### src/rtl/sine_voice_scheduler_pkg.sv
// Shared types, default widths and helpers for the sine voice scheduler.
package sine_voice_scheduler_pkg;

  // Scheduler round states
  typedef enum logic [1:0] {
    ST_IDLE  = 2'd0,
    ST_ISSUE = 2'd1,
    ST_DRAIN = 2'd2,
    ST_DONE  = 2'd3
  } sched_state_t;

  localparam int DEF_NUM_VOICES  = 4;
  localparam int DEF_ROM_LATENCY = 1;
  localparam int DEF_PHASE_W     = 32;
  localparam int DEF_ADDR_W      = 16;
  localparam int DEF_DATA_W      = 16;

  // Ceiling log2, minimum 1 so single-bit indices stay legal
  function automatic int clog2(input int value);
    int result;
    result = 1;
    while ((1 << result) < value) begin
      result = result + 1;
    end
    return result;
  endfunction

endpackage

### src/rtl/sine_voice_regs.sv
// Per-voice tuning word, enable and phase accumulator, with a config write
// port and one scheduler-indexed read/advance port.
module sine_voice_regs
  import sine_voice_scheduler_pkg::*;
#(
  parameter int NUM_VOICES = DEF_NUM_VOICES,
  parameter int PHASE_W    = DEF_PHASE_W,
  parameter int ADDR_W     = DEF_ADDR_W,
  parameter int VID_W      = clog2(DEF_NUM_VOICES)
) (
  input  logic               i_clk,
  input  logic               i_rst,
  input  logic               i_cfg_we,
  input  logic [VID_W-1:0]   i_cfg_voice,
  input  logic [PHASE_W-1:0] i_cfg_inc,
  input  logic               i_cfg_en,
  input  logic [VID_W-1:0]   i_rd_idx,
  input  logic               i_adv,
  output logic [ADDR_W-1:0]  o_rd_addr,
  output logic               o_rd_en
);

  logic [ADDR_W-1:0]     addr_vec [NUM_VOICES];
  logic [NUM_VOICES-1:0] en_vec;

  genvar gi;
  generate
    for (gi = 0; gi < NUM_VOICES; gi++) begin : g_voice
      logic [PHASE_W-1:0] inc_reg;
      logic [PHASE_W-1:0] phase_reg;
      logic               en_reg;
      logic               cfg_hit;
      logic               adv_hit;

      assign cfg_hit = i_cfg_we && (i_cfg_voice == VID_W'(gi));
      // Advance only when enabled, so it never collides with the enable-time phase clear
      assign adv_hit = i_adv && (i_rd_idx == VID_W'(gi)) && en_reg;

      // Config write and post-increment phase advance for this voice
      always_ff @(posedge i_clk) begin
        if (i_rst) begin
          inc_reg   <= '0;
          phase_reg <= '0;
          en_reg    <= 1'b0;
        end else begin
          if (cfg_hit) begin
            inc_reg <= i_cfg_inc;
            en_reg  <= i_cfg_en;
            // Turning a voice on restarts it at phase 0; retuning a running voice keeps phase
            if (i_cfg_en && !en_reg) begin
              phase_reg <= '0;
            end
          end
          if (adv_hit) begin
            phase_reg <= phase_reg + inc_reg;
          end
        end
      end

      assign addr_vec[gi] = phase_reg[PHASE_W-1 -: ADDR_W];
      assign en_vec[gi]   = en_reg;
    end
  endgenerate

  // Pre-write values are presented, so a write landing in a voice's slot affects the next round
  assign o_rd_addr = addr_vec[i_rd_idx];
  assign o_rd_en   = en_vec[i_rd_idx];

endmodule

### src/rtl/sine_voice_scheduler.sv
// Time-multiplexes one sine ROM across NUM_VOICES NCO voices: one round per
// sample tick, per-voice samples tagged with a voice id, plus a per-round mix.
module sine_voice_scheduler
  import sine_voice_scheduler_pkg::*;
#(
  parameter int NUM_VOICES  = DEF_NUM_VOICES,
  parameter int ROM_LATENCY = DEF_ROM_LATENCY,
  parameter int PHASE_W     = DEF_PHASE_W,
  parameter int ADDR_W      = DEF_ADDR_W,
  parameter int DATA_W      = DEF_DATA_W,
  parameter int VID_W       = clog2(NUM_VOICES),
  parameter int MIX_W       = DATA_W + VID_W
) (
  input  logic               i_clk,
  input  logic               i_rst,
  input  logic               i_sample_tick,
  input  logic               i_cfg_we,
  input  logic [VID_W-1:0]   i_cfg_voice,
  input  logic [PHASE_W-1:0] i_cfg_inc,
  input  logic               i_cfg_en,
  output logic [ADDR_W-1:0]  o_rom_addr,
  input  logic [DATA_W-1:0]  i_rom_data,
  output logic [DATA_W-1:0]  o_data,
  output logic [VID_W-1:0]   o_voice,
  output logic               o_valid,
  output logic [MIX_W-1:0]   o_mix,
  output logic               o_mix_valid,
  output logic               o_busy,
  output logic               o_overrun
);

  localparam int DRAIN_W = clog2(ROM_LATENCY + 2);

  sched_state_t       state_reg, state_next;
  logic [VID_W-1:0]   idx_reg, idx_next;
  logic [DRAIN_W-1:0] drain_reg, drain_next;
  logic               issue;
  logic               accept;
  logic [ADDR_W-1:0]  rd_addr;
  logic               rd_en;

  logic [ADDR_W-1:0]    addr_reg;
  logic [VID_W-1:0]     pipe_vid_reg [ROM_LATENCY+1];
  logic [ROM_LATENCY:0] pipe_vld_reg;
  logic [DATA_W-1:0]    data_reg;
  logic [VID_W-1:0]     voice_reg;
  logic                 valid_reg;
  logic [MIX_W-1:0]     acc_reg;
  logic [MIX_W-1:0]     mix_reg;
  logic                 mix_valid_reg;
  logic                 busy_reg;
  logic                 overrun_reg;

  // A tick starts a round only when fully idle, including the cycle where busy is still showing
  assign accept = i_sample_tick && (state_reg == ST_IDLE) && !busy_reg;

  sine_voice_regs #(
    .NUM_VOICES(NUM_VOICES),
    .PHASE_W   (PHASE_W),
    .ADDR_W    (ADDR_W),
    .VID_W     (VID_W)
  ) u_regs (
    .i_clk      (i_clk),
    .i_rst      (i_rst),
    .i_cfg_we   (i_cfg_we),
    .i_cfg_voice(i_cfg_voice),
    .i_cfg_inc  (i_cfg_inc),
    .i_cfg_en   (i_cfg_en),
    .i_rd_idx   (idx_reg),
    .i_adv      (issue),
    .o_rd_addr  (rd_addr),
    .o_rd_en    (rd_en)
  );

  // FSM state, voice index and drain counter registers
  always_ff @(posedge i_clk) begin
    if (i_rst) begin
      state_reg <= ST_IDLE;
      idx_reg   <= '0;
      drain_reg <= '0;
    end else begin
      state_reg <= state_next;
      idx_reg   <= idx_next;
      drain_reg <= drain_next;
    end
  end

  // Round sequencing: one issue slot per voice, then wait out the ROM and pipe
  always_comb begin
    state_next = state_reg;
    idx_next   = idx_reg;
    drain_next = drain_reg;
    issue      = 1'b0;
    case (state_reg)
      ST_IDLE: begin
        if (accept) begin
          state_next = ST_ISSUE;
          idx_next   = '0;
        end
      end
      ST_ISSUE: begin
        issue = 1'b1;
        if (idx_reg == VID_W'(NUM_VOICES - 1)) begin
          state_next = ST_DRAIN;
          drain_next = '0;
        end else begin
          idx_next = idx_reg + 1'b1;
        end
      end
      ST_DRAIN: begin
        if (drain_reg == DRAIN_W'(ROM_LATENCY)) begin
          state_next = ST_DONE;
        end else begin
          drain_next = drain_reg + 1'b1;
        end
      end
      ST_DONE: begin
        state_next = ST_IDLE;
      end
      default: begin
        state_next = ST_IDLE;
      end
    endcase
  end

  // ROM address plus the voice id / valid pipe that tracks the ROM read latency
  always_ff @(posedge i_clk) begin
    if (i_rst) begin
      addr_reg     <= '0;
      pipe_vld_reg <= '0;
      for (int i = 0; i <= ROM_LATENCY; i++) begin
        pipe_vid_reg[i] <= '0;
      end
    end else begin
      // Disabled voices keep the previous address; their slot is marked invalid
      if (issue && rd_en) begin
        addr_reg <= rd_addr;
      end
      pipe_vld_reg[0] <= issue && rd_en;
      pipe_vid_reg[0] <= idx_reg;
      for (int i = 1; i <= ROM_LATENCY; i++) begin
        pipe_vld_reg[i] <= pipe_vld_reg[i-1];
        pipe_vid_reg[i] <= pipe_vid_reg[i-1];
      end
    end
  end

  // Per-voice sample capture and round mix accumulation
  always_ff @(posedge i_clk) begin
    if (i_rst) begin
      data_reg      <= '0;
      voice_reg     <= '0;
      valid_reg     <= 1'b0;
      acc_reg       <= '0;
      mix_reg       <= '0;
      mix_valid_reg <= 1'b0;
    end else begin
      valid_reg <= pipe_vld_reg[ROM_LATENCY];
      if (pipe_vld_reg[ROM_LATENCY]) begin
        data_reg  <= i_rom_data;
        voice_reg <= pipe_vid_reg[ROM_LATENCY];
      end
      // MIX_W leaves room for NUM_VOICES full-scale samples, so no saturation is needed
      if (accept) begin
        acc_reg <= '0;
      end else if (pipe_vld_reg[ROM_LATENCY]) begin
        acc_reg <= acc_reg + MIX_W'($signed(i_rom_data));
      end
      mix_valid_reg <= (state_reg == ST_DONE);
      if (state_reg == ST_DONE) begin
        mix_reg <= acc_reg;
      end
    end
  end

  // Busy status and dropped-tick flag
  always_ff @(posedge i_clk) begin
    if (i_rst) begin
      busy_reg    <= 1'b0;
      overrun_reg <= 1'b0;
    end else begin
      busy_reg    <= (state_reg != ST_IDLE);
      overrun_reg <= i_sample_tick && !accept;
    end
  end

  assign o_rom_addr  = addr_reg;
  assign o_data      = data_reg;
  assign o_voice     = voice_reg;
  assign o_valid     = valid_reg;
  assign o_mix       = mix_reg;
  assign o_mix_valid = mix_valid_reg;
  assign o_busy      = busy_reg;
  assign o_overrun   = overrun_reg;

endmodule

### config.mk
export PLATFORM = ihp-sg13g2
export DESIGN_NAME = sine_voice_scheduler
export DESIGN_NICKNAME = d
export VERILOG_FILES = /design/src/rtl/sine_voice_scheduler_pkg.sv /design/src/rtl/sine_voice_regs.sv /design/src/rtl/sine_voice_scheduler.sv
export SDC_FILE = /design/constraint.sdc
export NUM_CORES = 1
export LEC_CHECK = 0
export ABC_AREA = 1
export BUFFER_PORTS_ARGS = -buffer_cell sg13g2_buf_2
export CAP_MARGIN = 20
export CORE_ASPECT_RATIO = 1.5
export CORE_UTILIZATION = 41
export DETAILED_ROUTE_END_ITERATION = 8
export MAX_ROUTING_LAYER = Metal4
export PLACE_DENSITY = 0.68
export SETUP_SLACK_MARGIN = 0.02
export SLEW_MARGIN = 5
export SYNTH_ARGS = -nofsm -noshare
export SYNTH_HDL_FRONTEND = slang
export SYNTH_SLANG_ARGS = --single-unit
### constraint.sdc
create_clock -name i_clk -period 3.1 [get_ports i_clk]
set_input_delay 0.31 -clock i_clk [delete_from_list [all_inputs] [get_ports i_clk]]
set_output_delay 0.31 -clock i_clk [all_outputs]
set_load 0.03 [all_outputs]
### ihp-sg13g2_excerpts/config.mk
# Some lines of ihp-sg13g2/config.mk
# The design's config.mk overrides what is set with ?=.
export DONT_USE_CELLS += \
sg13g2_lgcp_1 \
sg13g2_sighold \
sg13g2_slgcp_1 \
sg13g2_dfrbp_2
export IO_PLACER_V ?= Metal2
export IO_PLACER_H ?= Metal3
export MIN_ROUTING_LAYER    ?= Metal2
export MAX_ROUTING_LAYER    ?= Metal5
### ihp-sg13g2_excerpts/tech.lef
# Some lines of ihp-sg13g2/lef/sg13g2_tech.lef
LAYER Metal1
  TYPE ROUTING ;
  DIRECTION HORIZONTAL ;
  PITCH 0.42 ;
  WIDTH 0.16 ;
END Metal1
LAYER Metal2
  TYPE ROUTING ;
  DIRECTION VERTICAL ;
  PITCH 0.48 ;
  WIDTH 0.20 ;
END Metal2
LAYER Metal3
  TYPE ROUTING ;
  DIRECTION HORIZONTAL ;
  PITCH 0.42 ;
  WIDTH 0.20 ;
END Metal3
LAYER Metal4
  TYPE ROUTING ;
  DIRECTION VERTICAL ;
  PITCH 0.48 ;
  WIDTH 0.20 ;
END Metal4
LAYER Metal5
  TYPE ROUTING ;
  DIRECTION HORIZONTAL ;
  PITCH 0.42 ;
  WIDTH 0.20 ;
END Metal5
# Some lines of ihp-sg13g2/lef/sg13g2_stdcell.lef
SITE CoreSite
  CLASS CORE ;
  SIZE 0.48 BY 3.78 ;
END CoreSite
### ihp-sg13g2_excerpts/setRC.tcl
# Some lines of ihp-sg13g2/setRC.tcl
# Resistance in kohm and capacitance in pF, per um of wire. Final timing uses extracted values instead.
set_layer_rc -layer Metal2 -resistance 2.53519E-03 -capacitance 1.69121E-04
set_layer_rc -layer Metal3 -resistance 1.54329E-03 -capacitance 1.82832E-04
set_layer_rc -layer Metal4 -resistance 6.31424E-04 -capacitance 1.66454E-04
set_layer_rc -layer Metal5 -resistance 6.84051E-04 -capacitance 8.57431E-05
set_wire_rc -signal -resistance 2.07259E-03 -capacitance 1.73072E-04
set_wire_rc -clock -resistance 2.48603E-03 -capacitance 1.44812E-04
### ihp-sg13g2_excerpts/cells.lib
/* Excerpt of the cell library that the flow read, with its values unchanged. It holds, for a
   selection of cell families, the type with the most total area after synthesis of run 1. Some
   cells of the worst setup path after synthesis of run 1 are included. Delay tables are given for
   some arcs of that path, cut to the rows and columns near its slews and loads. Where several
   tables fit an arc's edges, the slowest sets its delay; tables that set no delay on this path are
   left out. The other tables are samples, cut to their first index points. Everything else is left
   out. */
/* ihp-sg13g2/lib/sg13g2_stdcell_typ_1p20V_25C.lib */
library (sg13g2_stdcell_typ_1p20V_25C) {
  delay_model : table_lookup;
  capacitive_load_unit (1,pf);
  leakage_power_unit : "1pW";
  time_unit : "1ns";
  voltage_unit : "1V";
  nom_temperature : 25;
  nom_voltage : 1.2;
  operating_conditions (sg13g2_stdcell_typ_1p20V_25C) {
    process : 1;
    temperature : 25;
    voltage : 1.2;
  }
  power_lut_template (POWER_7x7ds1) {
    variable_1 : input_transition_time;
    variable_2 : total_output_net_capacitance;
  }
  lu_table_template (TIMING_DELAY_7x7ds1) {
    variable_1 : input_net_transition;
    variable_2 : total_output_net_capacitance;
  }
  power_lut_template (passive_POWER_7x1ds1) {
    variable_1 : input_transition_time;
  }
  cell (sg13g2_a21oi_1) {
    area : 9.072;
    cell_leakage_power : 114.477;
    pin (Y) {
      direction : "output";
      function : "!((A1*A2)+B1)";
      max_capacitance : 0.3;
      internal_power () {
        related_pin : "B1";
        rise_power (POWER_7x7ds1) {
          index_1 ("0.0186, 0.0966, 0.174");
          index_2 ("0.001, 0.0234");
          values ( \
            "0.00220478, 0.00264468", \
            "0.00214634, 0.00240001", \
            "0.00229774, 0.00232475" \
          );
        }
      }
    }
    pin (A1) {
      direction : "input";
      capacitance : 0.00301392;
      rise_capacitance : 0.00298592;
      fall_capacitance : 0.00304192;
    }
    pin (A2) {
      direction : "input";
      capacitance : 0.00304949;
      rise_capacitance : 0.00309582;
      fall_capacitance : 0.00300316;
    }
    pin (B1) {
      direction : "input";
      capacitance : 0.00287829;
      rise_capacitance : 0.0029488;
      fall_capacitance : 0.00280779;
    }
  }
  cell (sg13g2_a21oi_2) {
    area : 14.5152;
    pin (Y) {
      direction : "output";
      function : "!((A1*A2)+B1)";
      max_capacitance : 0.6;
      timing () {
        related_pin : "A1";
        timing_sense : negative_unate;
        timing_type : combinational;
        cell_rise (TIMING_DELAY_7x7ds1) {
          index_1 ("0.0186, 0.0966");
          index_2 ("0.001, 0.0468");
          values ( \
            "0.0426892, 0.17852", \
            "0.0672979, 0.210893" \
          );
        }
      }
    }
    pin (A1) {
      direction : "input";
      capacitance : 0.00581304;
      rise_capacitance : 0.00575811;
      fall_capacitance : 0.00586796;
    }
    pin (A2) {
      direction : "input";
      capacitance : 0.00608028;
      rise_capacitance : 0.00617136;
      fall_capacitance : 0.0059892;
    }
    pin (B1) {
      direction : "input";
      capacitance : 0.00564011;
      rise_capacitance : 0.00578165;
      fall_capacitance : 0.00549856;
    }
  }
  cell (sg13g2_dfrbpq_1) {
    area : 48.9888;
    cell_leakage_power : 510.516;
    pin (Q) {
      direction : "output";
      function : "IQ";
      max_capacitance : 0.3;
    }
    pin (CLK) {
      direction : "input";
      capacitance : 0.00276968;
      rise_capacitance : 0.00296935;
      fall_capacitance : 0.00253673;
      internal_power () {
        rise_power (passive_POWER_7x1ds1) {
          index_1 ("0.0186, 0.0966, 0.174");
          values ( \
            "0.0110468, 0.0106605, 0.0106869" \
          );
        }
      }
    }
    pin (D) {
      direction : "input";
      capacitance : 0.00141962;
      rise_capacitance : 0.00140953;
      fall_capacitance : 0.00142972;
    }
    pin (RESET_B) {
      direction : "input";
      capacitance : 0.00508666;
      rise_capacitance : 0.00509659;
      fall_capacitance : 0.00507838;
    }
    ff (IQ,IQN) {
      clear : "RESET_B'";
      clocked_on : "CLK";
      next_state : "D";
    }
  }
  cell (sg13g2_nand2_1) {
    area : 7.2576;
    cell_leakage_power : 81.2456;
    pin (Y) {
      direction : "output";
      function : "!(A*B)";
      max_capacitance : 0.3;
    }
    pin (A) {
      direction : "input";
      capacitance : 0.00288593;
      rise_capacitance : 0.00292764;
      fall_capacitance : 0.00284422;
    }
    pin (B) {
      direction : "input";
      capacitance : 0.00297812;
      rise_capacitance : 0.00309603;
      fall_capacitance : 0.0028602;
    }
  }
  cell (sg13g2_nand3_1) {
    area : 9.072;
    pin (Y) {
      direction : "output";
      function : "!(A*B*C)";
      max_capacitance : 0.3;
      timing () {
        related_pin : "A";
        timing_sense : negative_unate;
        timing_type : combinational;
        cell_fall (TIMING_DELAY_7x7ds1) {
          index_1 ("0.0966, 0.174");
          index_2 ("0.001, 0.0234");
          values ( \
            "0.0694206, 0.217081", \
            "0.0856332, 0.252329" \
          );
        }
      }
    }
    pin (A) {
      direction : "input";
      capacitance : 0.00287977;
      rise_capacitance : 0.00291574;
      fall_capacitance : 0.0028438;
    }
    pin (B) {
      direction : "input";
      capacitance : 0.00300949;
      rise_capacitance : 0.00311491;
      fall_capacitance : 0.00290407;
    }
    pin (C) {
      direction : "input";
      capacitance : 0.00297917;
      rise_capacitance : 0.00310025;
      fall_capacitance : 0.00285809;
    }
  }
  cell (sg13g2_nor2_1) {
    area : 7.2576;
    cell_leakage_power : 82.9235;
    pin (Y) {
      direction : "output";
      function : "!(A+B)";
      max_capacitance : 0.3;
      timing () {
        related_pin : "B";
        timing_sense : negative_unate;
        timing_type : combinational;
        cell_rise (TIMING_DELAY_7x7ds1) {
          index_1 ("0.0186, 0.0966");
          index_2 ("0.001, 0.0234");
          values ( \
            "0.0354437, 0.167884", \
            "0.0583183, 0.203188" \
          );
        }
      }
    }
    pin (A) {
      direction : "input";
      capacitance : 0.00304068;
      rise_capacitance : 0.00301218;
      fall_capacitance : 0.00306918;
    }
    pin (B) {
      direction : "input";
      capacitance : 0.00291906;
      rise_capacitance : 0.00299277;
      fall_capacitance : 0.00284534;
    }
  }
  cell (sg13g2_o21ai_1) {
    area : 9.072;
    cell_leakage_power : 126.64;
    pin (Y) {
      direction : "output";
      function : "!((A1+A2)*B1)";
      max_capacitance : 0.3;
      timing () {
        related_pin : "B1";
        timing_sense : negative_unate;
        timing_type : combinational;
        when : "(!A1 * A2)";
        cell_rise (TIMING_DELAY_7x7ds1) {
          index_1 ("0.0186, 0.0966, 0.174");
          index_2 ("0.001, 0.0234");
          values ( \
            "0.0262113, 0.103863", \
            "0.049992, 0.147256", \
            "0.0625123, 0.18345" \
          );
        }
      }
    }
    pin (A1) {
      direction : "input";
      capacitance : 0.00337155;
      rise_capacitance : 0.00346418;
      fall_capacitance : 0.00327892;
    }
    pin (A2) {
      direction : "input";
      capacitance : 0.0033406;
      rise_capacitance : 0.00352754;
      fall_capacitance : 0.00315366;
    }
    pin (B1) {
      direction : "input";
      capacitance : 0.00320963;
      rise_capacitance : 0.00329962;
      fall_capacitance : 0.00311964;
    }
  }
}
### Word-level counts from Yosys, hierarchy flattened

Memories as Yosys holds them, arrays and structs flattened. A register that Yosys moved wholly into a read port is not among the register bits.
Index checks and enable logic that the tools add are counted.

* register bits: 340
* bits in writable memories: 4
* input bits: 55
* output and inout bits: 56
* logic and storage cells: 133
* memories: 1

Memory list
* pipe_vid_reg: words 2, width 2, read ports 2, clocked after memory_dff 1, wr ports 2, line sine_voice_scheduler.sv:43 `logic [VID_W-1:0] pipe_vid_reg [ROM_LATENCY+1];`

* add/sub/neg operators: 7
* magnitude comparators: 2
* equality and inequality tests: 15
* mux-type cells: 33
* bitwise logic cells: 3
* reductions and logical operators: 48

Operator list (count)
* two-way mux 32 bit: 12
* adder 32 bit: 4
* binary-select mux 16 bit (select 2 bit): 1
* two-way mux 16 bit: 2
* nonzero test 2 bit: 11
* logical AND 1 bit: 20
* adder 18 bit: 1
* two-way mux 2 bit: 9
* == test 2 bit, second input constant: 6
* != test 2 bit, second input constant: 5
* AND reduction 3 bit: 3
* == test 2 x 1 -> 1 bit, second input constant: 4
* case mux 2 bit (2 select lines): 2
* case mux 2 bit (4 select lines): 1
* AND reduction 2 bit: 4
* zero test 1 bit: 6
* zero test 2 bit: 3
* two-way mux 1 bit: 5
* adder 2 x 1 -> 2 bit, second input constant: 2
* >= comparator 3 bit, second input constant: 1
* < comparator 2 x 3 -> 1 bit, second input constant: 1
* inverter 2 -> 3 bit: 1
* binary-select mux 1 bit (select 2 bit): 1
* OR 1 bit: 2
* OR reduction 2 bit: 1

### Depth between registers and ports, before layout

Gate-level depths: netlist of run 1.

* depth in word-level cells: 6
* gate-level depth with buffers: 37
* depth with buffers taken out: 37

### By module

From an unflattened synthesis of run 1, not the netlist that was laid out.

* cells, all modules: 2825
* area, all modules: 37553.7 µm²

Modules (own cells, without submodules)
* sine_voice_regs: instances 1, cells an instance 2343, area an instance 29985.8 µm², sequential area each 12737.1 µm²
* sine_voice_scheduler: instances 1, cells an instance 482, area an instance 7567.9 µm², sequential area each 4213.0 µm²

### Least setup slack after synthesis of run 1

Ideal clock, no wire load.

* path kind: input-to-reg
* from: in i_rom_data[1]
* to: reg acc_reg[17]
* library setup time: 0.121 ns
* arrival time: 2.413 ns
* data required time: 2.979 ns
* setup slack: 0.566 ns
* stages: 25
* cell sequence: xor2_1 -> inv_1 -> o21ai_1 -> nand2_1 -> o21ai_1 -> a21oi_2 -> a21oi_1 -> nand2_1 -> o21ai_1 -> o21ai_1 -> a21oi_2 -> and2_1 -> a21oi_2 -> a21oi_1 -> nand2_1 -> nand2_2 -> o21ai_1 -> o21ai_1 -> a21oi_2 -> o21ai_1 -> nand3_1 -> nand2b_1 -> nand3_1 -> nand2_1 -> nor2_1

* cells in the longest elaborated chain, start to end: 1

RTL lines
* start: declaration: line sine_voice_scheduler.sv:22 `input logic [DATA_W-1:0] i_rom_data,`
* adder 18 bit: line sine_voice_scheduler.sv:167 `acc_reg <= acc_reg + MIX_W'($signed(i_rom_data));`
* end signal: assignment: line sine_voice_scheduler.sv:167
* end: declaration: line sine_voice_scheduler.sv:48 `logic [MIX_W-1:0] acc_reg;`

Every way passes these cells.
A chain may end at the register's enable or synchronous reset.

### Final worst setup path of run 1

* from: reg u_regs.g_voice[2].inc_reg[0]
* to: reg u_regs.g_voice[2].phase_reg[4]

* cells in the longest elaborated chain, start to end: 2

RTL lines
* start: declaration: line sine_voice_regs.sv:29 `logic [PHASE_W-1:0] inc_reg;`
* start signal: assignment: line sine_voice_regs.sv:47 `inc_reg <= i_cfg_inc;`
* adder 32 bit: line sine_voice_regs.sv:55 `phase_reg <= phase_reg + inc_reg;`
* two-way mux 32 bit: line sine_voice_regs.sv:54 `if (adv_hit) begin`
* end signal: assignment: line sine_voice_regs.sv:55
* end: declaration: line sine_voice_regs.sv:30 `logic [PHASE_W-1:0] phase_reg;`

Every way passes these cells.

### Use of the excerpt's cells after synthesis of run 1

Instances and area
* dfrbpq_1: count 346, total area 16950.1 µm²
* a21oi_1: count 419, total area 3801.2 µm²
* nand2_1: count 449, total area 3258.7 µm²
* o21ai_1: count 237, total area 2150.1 µm²
* nor2_1: count 286, total area 2075.7 µm²
* nand3_1: count 155, total area 1406.2 µm²
* a21oi_2: count 7, total area 101.6 µm²
* other types (24): count 827, total area 7205.4 µm²
* total: count 2726, total area 36948.9 µm²

### Slew, load and delay along the worst setup path after synthesis of run 1

Ideal clock, no wire load.

* path kind: input-to-reg
* input arrival: 0.3100 ns

Arc by arc
* xor2_1: pins B->X, edge in and out rise->rise, slew at the input 0.0000 ns, load 0.0081 pF, arc delay 0.1082 ns
* inv_1: pins A->Y, edge in and out rise->fall, slew at the input 0.0956 ns, load 0.0032 pF, arc delay 0.0469 ns
* o21ai_1: pins A2->Y, edge in and out fall->rise, slew at the input 0.0310 ns, load 0.0080 pF, arc delay 0.1131 ns
* nand2_1: pins A->Y, edge in and out rise->fall, slew at the input 0.1174 ns, load 0.0031 pF, arc delay 0.0676 ns
* o21ai_1: pins B1->Y, edge in and out fall->rise, slew at the input 0.0484 ns, load 0.0109 pF, arc delay 0.0728 ns
* a21oi_2: pins A1->Y, edge in and out rise->fall, slew at the input 0.1426 ns, load 0.0081 pF, arc delay 0.0930 ns
* a21oi_1: pins A1->Y, edge in and out fall->rise, slew at the input 0.0636 ns, load 0.0080 pF, arc delay 0.1044 ns
* nand2_1: pins A->Y, edge in and out rise->fall, slew at the input 0.0951 ns, load 0.0031 pF, arc delay 0.0631 ns
* o21ai_1: pins B1->Y, edge in and out fall->rise, slew at the input 0.0447 ns, load 0.0087 pF, arc delay 0.0633 ns
* o21ai_1: pins A2->Y, edge in and out rise->fall, slew at the input 0.1224 ns, load 0.0109 pF, arc delay 0.1163 ns
* a21oi_2: pins A1->Y, edge in and out fall->rise, slew at the input 0.0834 ns, load 0.0076 pF, arc delay 0.0838 ns
* and2_1: pins A->X, edge in and out rise->rise, slew at the input 0.0614 ns, load 0.0058 pF, arc delay 0.0987 ns
* a21oi_2: pins B1->Y, edge in and out rise->fall, slew at the input 0.0388 ns, load 0.0081 pF, arc delay 0.0345 ns
* a21oi_1: pins A1->Y, edge in and out fall->rise, slew at the input 0.0539 ns, load 0.0080 pF, arc delay 0.1009 ns
* nand2_1: pins A->Y, edge in and out rise->fall, slew at the input 0.0951 ns, load 0.0055 pF, arc delay 0.0750 ns
* nand2_2: pins A->Y, edge in and out fall->rise, slew at the input 0.0566 ns, load 0.0086 pF, arc delay 0.0425 ns
* o21ai_1: pins A2->Y, edge in and out rise->fall, slew at the input 0.0372 ns, load 0.0082 pF, arc delay 0.0762 ns
* o21ai_1: pins A2->Y, edge in and out fall->rise, slew at the input 0.0688 ns, load 0.0109 pF, arc delay 0.1487 ns
* a21oi_2: pins A1->Y, edge in and out rise->fall, slew at the input 0.1463 ns, load 0.0082 pF, arc delay 0.0942 ns
* o21ai_1: pins A2->Y, edge in and out fall->rise, slew at the input 0.0646 ns, load 0.0109 pF, arc delay 0.1475 ns
* nand3_1: pins A->Y, edge in and out rise->fall, slew at the input 0.1466 ns, load 0.0051 pF, arc delay 0.1093 ns
* nand2b_1: pins A_N->Y, edge in and out fall->fall, slew at the input 0.0871 ns, load 0.0059 pF, arc delay 0.1120 ns
* nand3_1: pins A->Y, edge in and out fall->rise, slew at the input 0.0532 ns, load 0.0029 pF, arc delay 0.0424 ns
* nand2_1: pins A->Y, edge in and out rise->fall, slew at the input 0.0353 ns, load 0.0028 pF, arc delay 0.0431 ns
* nor2_1: pins B->Y, edge in and out fall->rise, slew at the input 0.0435 ns, load 0.0014 pF, arc delay 0.0452 ns

* arrival time: 2.4128 ns
* data required time: 2.9792 ns
* setup slack: 0.5664 ns

==> metrics.txt, run 1 <==
status finished, final reports clean; core area 0.0888 mm²; Design Power 10.7 mW; peak supply drop 10.2 mV; Synth top area share 45.9%; post-placement worst setup slack 0.125 ns; area leader, netlist dfrbpq_1; CP startpoint kind register; CP Capture Type register; crit-path most repeated cell buf_1; Clock Tree Buf Depth 3; via count 17672; fin nets 3365; post-route insts no fill 3313; Syn. warnings 1; multi-input logic area 0.0170 mm²; Critical Path Start u_regs.g_voice[2].inc_reg[0]$_SDFFE_PP0P_; share of layout cells above drive strength 1 9.42%; Slew Limit Fails 0; hpwl dp 53400 µm; clock transition at the registers of the reported paths 0.02 ns; hold crit path type input pin to register; Cell Rows 96; layout overhead on the synthesized area 17.5%; Final Hold Viols 0; reg2reg start u_regs.g_voice[2].inc_reg[0]$_SDFFE_PP0P_; Setup Skew 0.00757 ns; setup_tns 0 ns; First DRT Iteration DRCs 778; Setup CP Type register to register; post-synthesis sequential area ratio 45.9%; Skew-Pair Late Insertion Delay 0.28 ns; Syn Area/Cell 13.6 µm²; CP arrival 3.21 ns; dpl cell area 0.0403 mm²; first-pass GRT wire length 107000 µm; reg2reg path depth 37; post-route minimum period 3.05 ns; hold buffers post-CTS 0; H-Tree Depth 3; Final Core Density 48.9%; Pwr Density 247 mW/mm²; clock buffer count from CTS 53; Final ANT Viol Nets 0; dpl cells 3193; max_cap viols 0; Slew HR 86.0%; count leader, synth nand2_1; tap cells 0; Yosys reg bits 346; WL final 68000 µm; crit-path max cell delay 0.21 ns; LEAKAGE 3030 nW; initial antenna violation count 0; number of global-route vias before repair 17273; Initial Util 41.6%; total die area 0.113 mm²; Post-synth top flop dfrbpq_1; largest net degree at the start of global routing 9; Mapped Cells 2726; Post-synth top cells nand2_1, a21oi_1, dfrbpq_1, inv_1, nor2_1; ranking of synthesized cells by area dfrbpq_1, a21oi_1, nand2_1, o21ai_1, nor2_1; Final period util 98.5%; DR DRC count 0; total grt overflow 0; max frequency 0.327 GHz; Crit path required time 3.26 ns; RSZ-0062 raised after global routing true; area of the mapped netlist 0.0370 mm²; DR WL/cell 20.5 µm; Antenna diodes 0; Hold Path Origin i_rst; crit-path max FO 4; worst path setup slack after routing 0.0451 ns; Register Area 0.0170 mm²; CTS tree built; fin area 0.0434 mm²; CP max-delay cell dfrbpq_1; vias per cell 5.33; Die W 280 µm; quantity of I/O buffers inserted on ports 110; die height 403 µm; count of final setup violators 0; I/O pin cnt 111; root buf cell buf_16; max-fanout violation count 0; hold_ws 0.199 ns; Netlist cell types 31; DR pass1 iterations 5; placer congestion estimate 0.644; Tightest Pin Transition 0.351 ns; clk sinks 346; hold depth 2; R2R Setup Slk 0.05 ns; GR Util All Layers 10.8%; Fill cells 5298
[report_power, final]
part | internal, mW | switching, mW
logic | 0.136 | 0.315
clock network | 2.72 | 1.36
registers | 6.16 | 0.0446
[kinds of logic (layout without fill, tap and decap cells)]
family | Yosys count | after routing | share of synthesized area [%]
buffers and inverters | 465 | 707 | 8.38
AND/OR/NAND/NOR | 1138 | 1138 | 25.4
XOR/XNOR | 54 | 54 | 2.12
AO/OA/AOI/OAI | 722 | 722 | 18.2
flip-flops | 346 | 346 | 45.9
other | 1 | 346 | 0.0196
[worst paths after layout]
path	to
max	u_regs.g_voice[2].phase_reg[4]$_SDFFE_PP0P_
min	o_data[0]$_SDFFE_PP0P_
max reg2reg	u_regs.g_voice[2].phase_reg[4]$_SDFFE_PP0P_
min reg2reg	pipe_vid_reg[1][1]$_SDFF_PP0_
[per-layer routing]
metal,track usage [%],vias to the layer above,routed length (µm)
Metal1,-,9939,-
Metal2,19.4,7481,37100
Metal3,12.4,252,29200
Metal4,0,0,1650
Metal5,-,-,0
[final cells by class]
cell class                 count  share of cell area, %
inverter                     318                   3.99
tie                          346                   5.79
multi-input combinational   1914                   39.1
sequential                   346                   39.1
timing repair buffer         331                   6.03
clock buffer                  58                   6.06
[critical path, delay by kind of cell (launching register included)]
family,cells,cell delay [ns]
DFF,1,0.21
buffers and inverters,30,2.11
AOI/OAI and AO/OA,2,0.20
and+or+nand+nor,5,0.43
[cells in the final DEF, fill, tap and decap left out, drive strengths merged, types with 23 or more instances in the layout]
master	count
nand3b	30
dfrbpq	346
a21oi	426
xor2	25
nand2	548
o21ai	237
a22oi	36
a21o	23
nand2b	71
tiehi	346
nand3	155
inv	318
buf	389
nor2	286
xnor2	29
[what timing repair did]
action / CTS / global route
setup endpoints to repair: 0 / 15
gates resized for setup: 0 / 17
setup buffers: 0 / 62
Note: power is estimated with default switching activity, not from simulation.
==> inputs of run 2 (changes only) <==
- REMOVE_ABC_BUFFERS: default -> 1
==> run 2 against run 1 <==
Die area unchanged. Clock-buffer cell count did not move. Utilization rose by 0.27 points.
==> metrics.txt, run 2 (same netlist as run 1, synthesis figures left out) <==
share of layout cells above drive strength 1 10.1% (+0.65 points); count of final setup violators 0 (unchanged); DR WL Metal4 2990 µm (+81%); H-Tree Depth 3 (unchanged); die height 403 µm (unchanged); CP Capture Type register; max_cap viols 0 (unchanged); DR DRC count 0 (unchanged); max-fanout violation count 0 (unchanged); I/O pin cnt 111 (unchanged); first-pass GRT wire length 112000 µm (+5.1%); Tightest Pin Transition 0.734 ns (+0.383 ns); setup_tns 0 ns (unchanged); Final period util 96.3% (-2.3 points); Die W 280 µm (unchanged); CP max-delay cell dfrbpq_2; most common cell after layout, fill and taps aside nand2_1; GR Util All Layers 11.5% (+0.76 points); CP startpoint kind register; core area 0.0888 mm² (unchanged); hold crit path type input pin to register; Initial Util 41.6% (unchanged); WP buf/inv 19 (-37%); DR WL/cell 22.1 µm (+7.5%); Slew Limit Fails 0 (unchanged); CTS tree built; worst path setup slack after routing 0.115 ns (+0.0699 ns); tap cells 0 (unchanged); clk sinks 346 (unchanged); status finished, final reports clean; Pwr Density 247 mW/mm² (about the same); RSZ-0062 raised after global routing true; number of global-route vias before repair 17639 (+2.1%); R2R Setup Slk 0.11 ns (+0.07 ns); Slew HR 70.7% (-15 points); Clock Tree Buf Depth 3 (unchanged); fin area 0.0436 mm² (+0.56%); vias per cell 5.52 (+3.6%); hpwl dp 57600 µm (+7.8%); CP arrival 3.14 ns (-0.07 ns); root buf cell buf_16; CP delay by family, top buffers and inverters; crit-path max cell delay 0.19 ns (-0.02 ns); via count 18435 (+4.3%); total grt overflow 0 (unchanged); First DRT Iteration DRCs 915 (+18%); total die area 0.113 mm² (unchanged); DRT Metal2 WL 41500 µm (+12%); Skew-Pair Late Insertion Delay 0.29 ns (about the same); dpl cell area 0.0403 mm² (about the same); crit-path max FO 4 (unchanged); max frequency 0.335 GHz (+2.3%); placer congestion estimate 0.576 (-11%); clock transition at the registers of the reported paths 0.03 ns (about the same); clock buffer count from CTS 53 (unchanged); fin nets 3389 (+0.71%); Final Core Density 49.1% (+0.27 points); LEAKAGE 3010 nW (-0.62%); Final ANT Viol Nets 0 (unchanged); Cell Rows 96 (unchanged); Antenna diodes 0 (unchanged); most frequent cells in the layout nand2_1, a21oi_1, tiehi; Crit path required time 3.26 ns (about the same); largest net degree at the start of global routing 9 (unchanged); Final Hold Viols 0 (unchanged); initial antenna violation count 0 (unchanged); crit-path most repeated cell buf_1; quantity of I/O buffers inserted on ports 110 (unchanged); post-placement worst setup slack 0.0969 ns (-0.0277 ns); hold buffers post-CTS 0 (unchanged); Metal3 routed WL 29200 µm (-0.17%); Setup Skew 0.00841 ns (+0.000837 ns); layout overhead on the synthesized area 18.1%; DR pass1 iterations 4 (-1); peak supply drop 9.80 mV (-3.6%); hold_ws 0.209 ns (+0.0104 ns); Setup CP Type register to register; post-route minimum period 2.99 ns (-0.0699 ns); WL final 73700 µm (+8.3%)
==> run 2: cell types whose count changed in the layout (fill, tap and decap cells not counted), moves of 2 or more <==
cell      previous run  this run
dfrbpq_2             2        12
buf_1              219       236
nand2_2            112       119
nand2_1            436       429
buf_2              110       115
dfrbpq_1           344       334
buf_4                2         4
==> run 2: final cells by class <==
class	instances	area (µm²)
clock buffer	58	2630
timing repair buffer	355	2810
fill	5300	45200
multi-input combinational	1914	17000
tie	346	2510
inverter	318	1730
sequential	346	17000
==> run 2: tightest hold or removal path, cell delays in order <==
cell    delay (ns)
buf_2         0.06
inv_1         0.05
nor2_1        0.04
==> run 2: layer usage <==
layer,global-route usage [%],up-vias,part of all wire (%)
Metal3,12.2,402,40
Metal2,22.2,8059,56
Metal5,-,-,0
Metal1,-,9974,-
Metal4,0.0527,0,4.1
==> run 2: final timing paths <==
check	endpoint	cells past startpoint	start
hold reg to reg	pipe_vid_reg[1][0]$_SDFF_PP0_	1	pipe_vid_reg[0][0]$_SDFF_PP0_
setup / recovery	u_regs.g_voice[3].phase_reg[14]$_SDFFE_PP0P_	36	u_regs.g_voice[3].phase_reg[0]$_SDFFE_PP0P_
hold / removal	o_overrun$_SDFF_PP0_	3	i_sample_tick
setup reg to reg	u_regs.g_voice[3].phase_reg[14]$_SDFFE_PP0P_	36	u_regs.g_voice[3].phase_reg[0]$_SDFFE_PP0P_
==> run 2: report_power, final <==
part,switching [mW],internal [mW]
Combinational,0.327,0.136
Clock,1.39,2.72
Sequential,0.0470,6.17
Total,1.77,9.02
==> run 2: timing repair <==
item                                    CTS  global route
hold endpoints to repair                  0             0
resized for setup                         0            36
setup buffers                             0            84
endpoints found under the setup margin    0            17
==> run 2: through the flow <==
step | cells | total power, mW
floorplan | 2924 | 6.54
global placement | 3195 | 6.71
detailed placement | 3195 | 6.72
CTS | 3253 | 10.8
global route | 3337 | 11.1
finish | 3337 | 10.8
==> inputs of run 3 (changes only) <==
- BUFFER_PORTS_ARGS: -buffer_cell sg13g2_buf_2 -> -buffer_cell sg13g2_buf_4
==> run 3 against run 2 <==
Clock power barely moved. Highest routed layer unchanged. Total power grew 0.19%. Design area increased by 1.0%.
==> metrics.txt, run 3 (same netlist as run 1, synthesis figures left out) <==
status finished, final reports clean; share of layout cells above drive strength 1 9.85% (-0.22 points); Metal3 routed WL 30100 µm (+3.1%); Die W 280 µm (unchanged); reg2reg path depth 36 (unchanged); Register Area 0.0170 mm² (about the same); most frequent cells in the layout nand2_1, a21oi_1, tiehi; DR DRC count 0 (unchanged); multi-input logic area 0.0170 mm² (-0.11%); count of final setup violators 0 (unchanged); first-pass GRT wire length 114000 µm (+1.2%); via count 18495 (+0.33%); tap cells 0 (unchanged); total grt overflow 0 (unchanged); core area 0.0888 mm² (unchanged); First DRT Iteration DRCs 860 (-6.0%); dpl cell area 0.0409 mm² (+1.4%); H-Tree Depth 3 (unchanged); crit-path max cell delay 0.19 ns (about the same); Setup CP Type register to register; CTS tree built; hpwl dp 57300 µm (-0.49%); fin area 0.0441 mm² (+1.0%); root buf cell buf_16; layout overhead on the synthesized area 19.3%; Setup Skew 0.0197 ns (+0.0113 ns); Clock Tree Buf Depth 3 (unchanged); placer congestion estimate 0.582 (+1.0%); Slew HR 75.8% (+5.1 points); largest net degree at the start of global routing 9 (unchanged); total die area 0.113 mm² (unchanged); crit-path max FO 4 (unchanged); CP startpoint kind register; max frequency 0.336 GHz (+0.38%); clk sinks 346 (unchanged); CP max-delay cell dfrbpq_2; DRT Metal2 WL 40800 µm (-1.8%); Fill cells 5354 (+1.0%); max-fanout violation count 0 (unchanged); vias per cell 5.57 (+0.81%); clock transition at the registers of the reported paths 0.02 ns (about the same); LEAKAGE 2970 nW (-1.4%); GR Util All Layers 11.7% (+0.15 points); Final Hold Viols 0 (unchanged); I/O pin cnt 111 (unchanged); CP arrival 3.13 ns (about the same); DR WL/cell 22.2 µm (+0.69%); peak supply drop 10.1 mV (+3.4%); Cell Rows 96 (unchanged); CP Capture Type register; hold depth 3 (unchanged); Design Power 10.8 mW (+0.19%); CP Depth 36 (unchanged); Slew Limit Fails 0 (unchanged); Final ANT Viol Nets 0 (unchanged); DR top layer Metal4; max_cap viols 0 (unchanged); DR pass1 iterations 5 (+1); DR WL Metal4 2980 µm (-0.20%); die height 403 µm (unchanged); number of global-route vias before repair 17796 (+0.89%); hold crit path type input pin to register; most common cell after layout, fill and taps aside nand2_1; Antenna diodes 0 (unchanged); hold buffers post-CTS 0 (unchanged); quantity of I/O buffers inserted on ports 110 (unchanged); post-route minimum period 2.97 ns (-0.0113 ns); Crit path required time 3.25 ns (about the same); CP delay by family, top buffers and inverters; crit-path most repeated cell buf_1; clock buffer count from CTS 53 (unchanged); initial antenna violation count 0 (unchanged); fin nets 3373 (-0.47%); RSZ-0062 raised after global routing true; Initial Util 41.6% (unchanged); Pwr Density 245 mW/mm² (-0.83%); Tightest Pin Transition 0.606 ns (-0.128 ns); WL final 73800 µm (+0.21%); Final period util 95.9% (-0.36 points); Skew-Pair Late Insertion Delay 0.30 ns (about the same); WP buf/inv 19 (unchanged)
## run 3: cell count changes in the layout (fill, tap and decap cells not counted)
cell      before  now
a21oi_2        9    7
buf_4          4  113
nand2_2      119  117
a21oi_1      417  419
dfrbpq_1     334  338
buf_1        236  221
nand2_1      429  431
buf_2        115    5
dfrbpq_2      12    8
## run 3: area by class of cell
type	count	share of cell area (%)
Clock buffer	58	5.97
Inverter	318	3.93
Multi-Input combinational cell	1914	38.5
Sequential cell	346	38.5
Tie cell	346	5.70
Timing Repair Buffer	339	7.46
## run 3: what timing repair did
item / CTS / global route
setup buffers: 0 / 70
endpoints found under the setup margin: 0 / 14
gates resized for setup: 0 / 29
## run 3: report_power, final
part	switching, mW	internal, mW	total [mW]
clock	1.40	2.72	4.12
combinational	0.327	0.151	0.478
sequential	0.0486	6.17	6.21
## run 3: worst register-to-register path, delay by kind of cell (launching register included)
family	cells	stage delay (ns)
buffers and inverters	19	1.27
AND/OR/NAND/NOR	15	1.17
flip-flops	1	0.19
AO/OA/AOI/OAI	2	0.21
## run 3: final timing paths
path / startpoint / to / slack, ns
worst max-delay path: u_regs.g_voice[1].inc_reg[0]$_SDFFE_PP0P_ / u_regs.g_voice[1].phase_reg[14]$_SDFFE_PP0P_ / 0.13
worst min-delay path: i_rom_data[11] / o_data[11]$_SDFFE_PP0P_ / 0.19
worst max register to register: u_regs.g_voice[1].inc_reg[0]$_SDFFE_PP0P_ / u_regs.g_voice[1].phase_reg[14]$_SDFFE_PP0P_ / 0.13
worst min register to register: pipe_vid_reg[0][0]$_SDFF_PP0_ / pipe_vid_reg[1][0]$_SDFF_PP0_ / 0.26
## run 3: through the flow
step                      setup WS (ns)  std cells  util (%)  TNS (ns)  hold WS (ns)
after floorplan                  -0.324       2924         -    -14.16         0.243
after global placement            0.150       3193      46.0         0         0.248
after detailed placement          0.105       3193      46.0         0         0.249
after CTS                        0.0972       3251      49.0         0         0.143
after global routing             -0.113       3321      49.6    -0.334        0.0622
final                             0.126       3321      49.6         0         0.188
## run 3: layer usage
layer / vias to the layer above / track usage [%]
Metal1: 9929 / -
Metal2: 8186 / 21.9
Metal3: 380 / 12.6
Metal4: 0 / 0.256
Metal5: - / -
